==> src/rtl/program_loader_if.sv <==
// program_loader_if: byte-stream input, reload pulse, imem write port and status of the boot loader.
// slave is the loader side; master is the board/environment side.
interface program_loader_if;
    logic        byte_valid;
    logic [7:0]  byte_data;
    logic        byte_ready;
    logic        load_request;
    logic [31:0] imem_write_address;
    logic [31:0] imem_write_value;
    logic        imem_write_enable;
    logic        processor_reset;
    logic        loader_done;
    logic        loader_error;
    logic [15:0] words_loaded;
    modport slave (
        input  byte_valid, byte_data, load_request,
        output byte_ready, imem_write_address, imem_write_value, imem_write_enable,
        output processor_reset, loader_done, loader_error, words_loaded
    );
    modport master (
        output byte_valid, byte_data, load_request,
        input  byte_ready, imem_write_address, imem_write_value, imem_write_enable,
        input  processor_reset, loader_done, loader_error, words_loaded
    );
endinterface

==> src/rtl/program_loader.sv <==
// program_loader: assembles a big-endian byte stream into imem words, then releases the processor.
// Defining LOADER_CHECKSUM_EN adds a trailing XOR checksum byte checked before release.
module program_loader #(
    parameter int MEM_WORDS = 256
) (
    input logic            clock_i,
    input logic            reset_i,
    program_loader_if.slave bus
);
`ifdef LOADER_CHECKSUM_EN
    typedef enum logic [2:0] {COUNT_HI, COUNT_LO, DATA, CHECK, FLUSH, RUN, ERROR} state_e;
    localparam state_e AFTER_DATA = CHECK;
`else
    typedef enum logic [2:0] {COUNT_HI, COUNT_LO, DATA, FLUSH, RUN, ERROR} state_e;
    localparam state_e AFTER_DATA = FLUSH;
`endif
    state_e      state_q, state_d;
    logic [15:0] count_q, count_d, idx_q, idx_d, words_q, words_d;
    logic [23:0] word_q, word_d;
    logic [31:0] addr_q, addr_d, val_q, val_d;
    logic [1:0]  bcnt_q, bcnt_d;
    logic        we_q, we_d, flush_q, flush_d;
    logic        xfer, load, word_end;
    logic [15:0] n;
`ifdef LOADER_CHECKSUM_EN
    logic [7:0]  csum_q, csum_d;
`endif
    assign xfer     = bus.byte_valid && bus.byte_ready;
    assign load     = bus.load_request && (state_q == RUN || state_q == ERROR);
    assign n        = {count_q[15:8], bus.byte_data};
    assign word_end = xfer && state_q == DATA && bcnt_q == 2'd3;
    always_ff @(posedge clock_i) state_q <= reset_i ? COUNT_HI : state_d;
    always_comb begin
        state_d = state_q;
        case (state_q)
            COUNT_HI: state_d = xfer ? COUNT_LO : COUNT_HI;
            COUNT_LO: if (xfer) state_d = {16'd0, n} > 32'(MEM_WORDS) ? ERROR : n == 16'd0 ? AFTER_DATA : DATA;
            DATA:     if (word_end && idx_q + 16'd1 == count_q) state_d = AFTER_DATA;
`ifdef LOADER_CHECKSUM_EN
            CHECK:    if (xfer) state_d = bus.byte_data == csum_q ? FLUSH : ERROR;
`endif
            FLUSH:    state_d = flush_q ? RUN : FLUSH;
            RUN:      state_d = load ? COUNT_HI : RUN;
            ERROR:    state_d = load ? COUNT_HI : ERROR;
            default:  state_d = COUNT_HI;
        endcase
    end
    always_comb begin
        count_d = count_q;
        word_d  = word_q;
        bcnt_d  = bcnt_q;
        idx_d   = idx_q;
        addr_d  = addr_q;
        val_d   = val_q;
        we_d    = word_end;
        flush_d = state_q == FLUSH && !flush_q;
        words_d = words_q + {15'd0, we_q};
        if (xfer && state_q == COUNT_HI) count_d = {bus.byte_data, 8'h00};
        if (xfer && state_q == COUNT_LO) count_d = n;
        if (xfer && state_q == DATA) begin
            word_d = {word_q[15:0], bus.byte_data};
            bcnt_d = bcnt_q + 2'd1;
        end
        if (word_end) begin
            addr_d = {14'd0, idx_q, 2'b00};
            val_d  = {word_q, bus.byte_data};
            idx_d  = idx_q + 16'd1;
        end
        if (load) begin
            idx_d   = '0;
            bcnt_d  = '0;
            words_d = '0;
        end
    end
`ifdef LOADER_CHECKSUM_EN
    always_comb csum_d = load ? 8'h00 : xfer && state_q == DATA ? csum_q ^ bus.byte_data : csum_q;
    always_ff @(posedge clock_i) csum_q <= reset_i ? 8'h00 : csum_d;
`endif
    always_ff @(posedge clock_i) begin
        if (reset_i) begin
            count_q <= '0;
            word_q  <= '0;
            bcnt_q  <= '0;
            idx_q   <= '0;
            addr_q  <= '0;
            val_q   <= '0;
            we_q    <= 1'b0;
            flush_q <= 1'b0;
            words_q <= '0;
        end else begin
            count_q <= count_d;
            word_q  <= word_d;
            bcnt_q  <= bcnt_d;
            idx_q   <= idx_d;
            addr_q  <= addr_d;
            val_q   <= val_d;
            we_q    <= we_d;
            flush_q <= flush_d;
            words_q <= words_d;
        end
    end
    always_comb begin
        bus.byte_ready         = !(state_q inside {FLUSH, RUN, ERROR});
        bus.processor_reset    = state_q != RUN;
        bus.loader_done        = state_q == RUN;
        bus.loader_error       = state_q == ERROR;
        bus.imem_write_enable  = we_q;
        bus.imem_write_address = addr_q;
        bus.imem_write_value   = val_q;
        bus.words_loaded       = words_q;
    end
endmodule

==> src/flat_wrapper.sv <==
// flat-port wrapper written by rule: the top's interface ports become plain ports
module program_loader_flat 
#(
    parameter int MEM_WORDS = 256
)
  (clock_i, reset_i, bus_byte_valid, bus_byte_data, bus_load_request, bus_byte_ready, bus_imem_write_address, bus_imem_write_value, bus_imem_write_enable, bus_processor_reset, bus_loader_done, bus_loader_error, bus_words_loaded);
  program_loader_if bus_i ();
  input logic clock_i;
  input logic reset_i;
  input wire logic [$bits(bus_i.byte_valid)-1:0] bus_byte_valid;
  input wire logic [$bits(bus_i.byte_data)-1:0] bus_byte_data;
  input wire logic [$bits(bus_i.load_request)-1:0] bus_load_request;
  output wire logic [$bits(bus_i.byte_ready)-1:0] bus_byte_ready;
  output wire logic [$bits(bus_i.imem_write_address)-1:0] bus_imem_write_address;
  output wire logic [$bits(bus_i.imem_write_value)-1:0] bus_imem_write_value;
  output wire logic [$bits(bus_i.imem_write_enable)-1:0] bus_imem_write_enable;
  output wire logic [$bits(bus_i.processor_reset)-1:0] bus_processor_reset;
  output wire logic [$bits(bus_i.loader_done)-1:0] bus_loader_done;
  output wire logic [$bits(bus_i.loader_error)-1:0] bus_loader_error;
  output wire logic [$bits(bus_i.words_loaded)-1:0] bus_words_loaded;
  assign bus_i.byte_valid = bus_byte_valid;
  assign bus_i.byte_data = bus_byte_data;
  assign bus_i.load_request = bus_load_request;
  assign bus_byte_ready = bus_i.byte_ready;
  assign bus_imem_write_address = bus_i.imem_write_address;
  assign bus_imem_write_value = bus_i.imem_write_value;
  assign bus_imem_write_enable = bus_i.imem_write_enable;
  assign bus_processor_reset = bus_i.processor_reset;
  assign bus_loader_done = bus_i.loader_done;
  assign bus_loader_error = bus_i.loader_error;
  assign bus_words_loaded = bus_i.words_loaded;
  program_loader #(.MEM_WORDS(MEM_WORDS)) u_core (.clock_i(clock_i), .reset_i(reset_i), .bus(bus_i));
endmodule
==> config.mk <==
export PLATFORM = ihp-sg13g2
export DESIGN_NAME = program_loader_flat
export DESIGN_NICKNAME = d
export VERILOG_FILES = /design/src/rtl/program_loader_if.sv /design/src/rtl/program_loader.sv /design/src/flat_wrapper.sv
export SDC_FILE = /design/constraint.sdc
export NUM_CORES = 1
export LEC_CHECK = 0
export BUFFER_PORTS_ARGS = -buffer_cell sg13g2_buf_2
export CORE_UTILIZATION = 60
export CTS_CLUSTER_SIZE = 7
export DETAILED_ROUTE_END_ITERATION = 8
export GPL_ROUTABILITY_DRIVEN = 0
export GPL_TIMING_DRIVEN = 0
export PLACE_DENSITY = 0.89
export SETUP_SLACK_MARGIN = 0.1
export SYNTH_ARGS = -nofsm -noshare
export SYNTH_HDL_FRONTEND = slang
export SYNTH_SLANG_ARGS = --single-unit
==> constraint.sdc <==
create_clock -name clock_i -period 2.5 [get_ports clock_i]
set_input_delay 0.125 -clock clock_i [delete_from_list [all_inputs] [get_ports clock_i]]
set_output_delay 0.125 -clock clock_i [all_outputs]
set_load 0.02 [all_outputs]
Word-level counts from Yosys, hierarchy flattened --
Cells that the tools add are included.
Word-level totals: word-level logic and storage cells 55, output and inout port bits 85, bits in latches 0, RAM bits 0, input bits 12, memories kept 0, memory bits (read-only) 0, bits in registers 127
Cells by class: divide/modulo/power cells 0, shifts and indexed selects 0, add/sub/neg operators 3, bitwise operators 1, multiplexer cells 11, reductions and logical operators 18, $mul 0, eq/ne operators 10, order comparisons 1
Operators by type and width (number):
- $mux 3 | 6
- $pmux 3 s6 | 1
- $add 16x1->16 | 1
- $add 16x1->16 const B | 1
- $eq 16x16->1 | 1
- $gt 16x9->1 const B | 1
- $logic_not 16->1 | 1
- $mux 8 | 2
- $logic_and 1x1->1 | 8
- $eq 3x2->1 const B | 2
- $eq 3x3->1 const B | 2
- $ne 2x1->1 const B | 2
- $reduce_and 2->1 | 2
- $eq 3x1->1 const B | 1
- $logic_not 3->1 | 1
- $ne 3x3->1 const B | 1
- $reduce_bool 3->1 | 1
- $add 2x1->2 const B | 1
- $eq 2x2->1 const B | 1
- $logic_not 1->1 | 2
- $mux 1 | 2
- $reduce_bool 2->1 | 1
- $reduce_or 2->1 | 1
- $logic_or 1x1->1 | 1
- $not 1->1 | 1

Logic depth before layout (Yosys ltp) --
depth after elaboration 9, gate-level depth with buffers 10, mapped depth without buffers 6

Worst setup path after synthesis --
Ideal clock, no wire load.
path kind register -> register, from reg u_core.words_q[0] (netlist: u_core.bus.words_loaded[0]), to reg u_core.words_q[13] (netlist: u_core.bus.words_loaded[13]), required time 2.378 ns, stages on the path, launching flop included 9, library setup time 0.122 ns, path buffers 2, setup slack 1.205 ns, period minus slack after synthesis 1.295 ns, arrival 1.172 ns, cells stage by stage dfrbpq_1 nand4_1 buf_2 nor4_2 and3_1 buf_2 nand4_1 xor2_1 nor2_1
Between the ends: cells in the longest elaborated chain, start to end 1
RTL lines:
- from (decl) | line program_loader.sv:18 | logic [15:0] count_q, count_d, idx_q, idx_d, words_q, words_d;
- from (signal assigned) | line program_loader.sv:99 | words_q <= words_d;
- $add 16x1->16 | line program_loader.sv:57 | words_d = words_q + {15'd0, we_q};
No other way between the ends. A chain may end at the register's enable or synchronous reset.

Worst setup path after layout --
from reg u_core.state_q[1], to reg u_core.val_q[28] (netlist: u_core.bus.imem_write_value[28])
Between the ends: cells in the longest elaborated chain, start to end 6, elaborated cells between the ends (all ways) 9, those cells by class eq/ne: 4; reduce/logical: 5
RTL lines:
- from (decl) | line program_loader.sv:17 | state_e state_q, state_d;
- from (signal assigned) | line program_loader.sv:32 | always_ff @(posedge clock_i) state_q <= reset_i ? COUNT_HI : state_d;
- $eq 3x2->1 or $eq 3x3->1 (tied branches) | line program_loader.sv:103 | bus.byte_ready = !(state_q inside {FLUSH, RUN, ERROR});
- $reduce_bool 3->1 | line program_loader.sv:103
- $logic_not 1->1 | line program_loader.sv:103
- $logic_and 1x1->1 | line program_loader.sv:28 | assign xfer = bus.byte_valid && bus.byte_ready;
- $logic_and 1x1->1 (*) (2 in series) | line program_loader.sv:31 | assign word_end = xfer && state_q == DATA && bcnt_q == 2'd3;
- to (signal assigned) | line program_loader.sv:96 | val_q <= val_d;
- to (decl) | line program_loader.sv:20 | logic [31:0] addr_q, addr_d, val_q, val_d;
Every way passes the cells marked *; elsewhere a longest branch is shown, timed or not.

==> summary.md <==
| Metric | Value |
|---|---|
| # diodes | `0` |
| DR WL/cell | `23.12 microns` |
| Starting Density | `61.35%` |
| Hold Startpoint | `bus_byte_valid` |
| Max-fanout violation count | `1` |
| # nets final | `between 1000 and 1500` |
| Failing checks | `fanout limit` |
| Worst-skew pair later-pin latency | `430 ps` |
| Top FF cell, synth | `dfrbpq_1` |
| Leakage | `approximately 360 nW` |
| Clock sink count | `about 130` |
| Mean Syn Cell Area | `roughly 16 sq um` |
| Worst hold path type | `in -> reg` |
| Total negative setup slack | `0 ps` |
| Crit. End Element | `register` |
| CTS H-tree depth | `5` |
| Commonest non-fill, non-tap cells in the layout | `nand2_1, dfrbpq_1, tiehi` |
| Peak supply drop | `10.86 mV` |
| Synth Register Bits | `127` |
| WP data arrival | `2180 ps` |
| CTS tree | `done` |
| Grt ovf | `0` |
| Status | `finished, violations left` |
| Combinational fraction of design power | `9.9%` |
| Seq pwr share | `58.6%` |
| Antenna Violating Nets Remaining | `0` |
| Share of the synthesized area in the top cell type | `53.91%` |
| First-pass GRT wire length | `38460 microns` |
| Setup Crit Path Kind | `reg -> reg` |
| Commonest non-fill, non-tap cell in the layout | `nand2_1` |
| Synth Cell Area | `0.01154 sq mm` |
| Wirelength, routed | `23910 microns` |
| Die area | `0.03017 sq mm` |
| Place WS | `~650 ps` |
| Critical Path, Cell by Cell | `buf_8 -> buf_1 -> nor2b_2 -> and3_2 -> buf_8 -> buf_1 -> nand3_1 -> buf_2 -> buf_2 -> buf_2 -> buf_1 -> nand2_1 -> a21oi_1` |
| Area Overhead vs Synth | `26.62%` |
| DRC viols | `0` |
| Achievable frequency | `531.7 MHz` |
| Top Ports | `97` |
| Type of origin of the critical path | `register` |
| Hold EP | `u_core.state_q[2]` |
| Core ar. | `0.01881 sq mm` |
| Net Sw Frac | `19.14%` |
| Flop-to-flop setup slack | `620 ps` |
| Tightest Pin Transition | `approximately 320 ps` |
| 1st-iter DRT viols | `349` |
| Tap cell count | `0` |
| DR vias | `5759` |
| Post-CTS sizing | `0` |
| Critical path's largest stage delay | `200 ps` |
| Setup-failing EPs final | `0` |
| Largest net degree at the start of global routing | `17` |
| Drt pass-1 iters | `4` |
| Clock share of power | `31.5%` |
| Max FO, Critical Path | `8` |
| Post-CTS Setup Bufs | `0` |
| Synth area leaders | `dfrbpq_1, nand2_1, a21oi_1` |
| Buf/Inv on CP | `8` |
| Switching Power | `about 940 uW` |
| Hold path depth | `3` |
| Final Skew | `10.76 ps` |
| R2R Path Start | `u_core.state_q[1]` |
| Root buffer cell | `buf_4` |
| Mapped Cells | `712` |
| R2R cell count | `13` |
| Reg-to-Reg End | `u_core.bus.imem_write_value[28]` |
| Post-synth cell types | `37` |
| Placement Rows | `36` |
| Max_cap viols | `0` |
| Slowest CP cell | `dfrbpq_1` |
| Total chip power | `just under 5 mW` |
| Initial antenna violation count | `0` |
| Syn. warnings | `1` |
| Cts bufs inserted | `49` |
| Port bufs | `80` |
| Seq/Total Area, Yosys | `53.91%` |
| Worst EP required | `2800 ps` |
| Gate family responsible for the most delay along the worst path | `buffers and inverters` |
| Final min period | `1881 ps` |
| Final Hold Fails | `0` |
| RSZ-0062 raised after global routing | `false` |
| Tcrit/Tclk final | `about three quarters` |
| Slew headroom | `87.34%` |
| Clock Tree Buf Depth | `3` |
| Clock transition at path regs | `40 ps` |
| Die H | `173.7 microns` |
| Share of layout cells above drive strength 1 | `16.44%` |
| Yosys top cell by area | `dfrbpq_1` |
| GR Util All Layers | `a little over a tenth` |
| Final Slew Violations | `0` |
| Power Dens Cells | `335.7 mW/mm^2` |
| Vias in the first global route | `5748` |
| Pint | `between 3 and 4 mW` |
| Post-DP HPWL | `roughly 17000 microns` |
| DR vias/cell | `roughly 5.6` |
| Setup slack after layout | `about 620 ps` |
| Die W | `173.7 microns` |
[how the worst max path moves through the flow]
stage,cells past startpoint,to,startpoint,slack (ps)
floorplan,8,u_core.bus.words_loaded[13],u_core.bus.words_loaded[0],1210
global placement,9,u_core.state_q[0],u_core.state_q[1],1080
detailed placement,13,u_core.bus.imem_write_address[11],u_core.state_q[1],650
CTS,13,u_core.bus.imem_write_value[28],u_core.state_q[1],620
global route,11,u_core.state_q[0],u_core.state_q[1],410
finish,13,u_core.bus.imem_write_value[28],u_core.state_q[1],620
[cells in the mapped netlist, types with 2 or more instances]
cell type,number
nor2b_2,2
xnor2_1,22
nor2b_1,6
nand2b_1,8
dfrbpq_1,127
nand4_1,9
and3_1,4
nor2_1,40
a21oi_1,104
and4_1,5
buf_2,18
xor2_1,12
a221oi_1,2
inv_1,14
nand3_1,25
nand2_1,178
nor3_1,7
o21ai_1,32
nand3b_1,3
or2_1,2
a21o_1,2
and2_1,6
buf_8,10
buf_4,2
a22oi_1,6
nor4_1,7
buf_1,45
mux2_1,2
nor4_2,4
[metal layers]
| layer | vias to the layer above | wire (microns) | part of all wire, % | global-route usage [%] |
|---|---|---|---|---|
| Metal2 | 2604 | 12360 | 52 | 28.85 |
| Metal3 | 194 | 10310 | 43 | 16.17 |
| Metal5 | - | 24 | 0.10 | 0 |
| Metal1 | 2955 | - | - | - |
| Metal4 | 6 | 1210 | 5.1 | 0.3584 |
[area by class of cell]
class	count	area (sq um)
Buffer	75	754.8
Clock buffer	49	856.4
Clock inverter	1	5.443
Fill cell	774	4199
Inverter	15	83.46
Multi-Input combinational cell	493	4467
Sequential cell	127	6222
Tie cell	143	1038
Timing Repair Buffer	131	1187
[power by group through the flow]
stage / clock network, mW / logic [mW] / registers (mW)
3_3_place_gp: 0 / 0.419 / 2.90
3_5_place_dp: 0 / 0.457 / 2.91
5_1_grt: 1.67 / 0.536 / 2.88
2_1_floorplan: 0 / 0.332 / 2.89
4_1_cts: 1.55 / 0.469 / 2.87
6_report: 1.55 / 0.484 / 2.88
[logic make-up after synthesis]
group	count (synthesis)	share of synthesized area, %
AND/OR/NAND/NOR	311	22.39
flip-flops	127	53.91
XOR/XNOR	34	4.276
multiplexers	2	0.3144
AO/OA/AOI/OAI	146	11.73
buffers and inverters	90	7.263
other	2	0.1258
[stage by stage]
| stage | cells | instance area (sq um) | hold slack, ps | util (%) |
|---|---|---|---|---|
| 3_3_place_gp | 933 | 13290 | 281.1 | 70.65 |
| 4_1_cts | 1034 | 14610 | 16.01 | 77.68 |
| 5_1_grt | 1034 | 14610 | 8.932 | 77.68 |
| 2_1_floorplan | 853 | 12560 | 230.8 | - |
| 3_5_place_dp | 974 | 13590 | 288.4 | 72.23 |
| 6_report | 1034 | 14610 | 37.47 | 77.68 |
[flip-flops by register name, summed over array words and instances (netlist names)]
name,flops
u_core.bus.imem_write_value,32
u_core.count_q,16
u_core.bus.words_loaded,16
u_core.flush_q,1
u_core.bus.imem_write_enable,1
u_core.bus.imem_write_address,16
u_core.state_q,3
u_core.bcnt_q,2
u_core.idx_q,16
u_core.word_q,24
[what timing repair did]
item,4_1_cts,5_1_grt
setup endpoints to repair,0,0
hold buffers,10,0
hold endpoints to repair,35,0
[worst register-to-register path, delay by kind of cell, from the launching register on]
family | cells | stage delay [ps]
simple gates | 4 | 520
compound gates | 1 | 80
flops | 1 | 200
buf+inv | 8 | 950
Power figures use the tool's default switching activity.
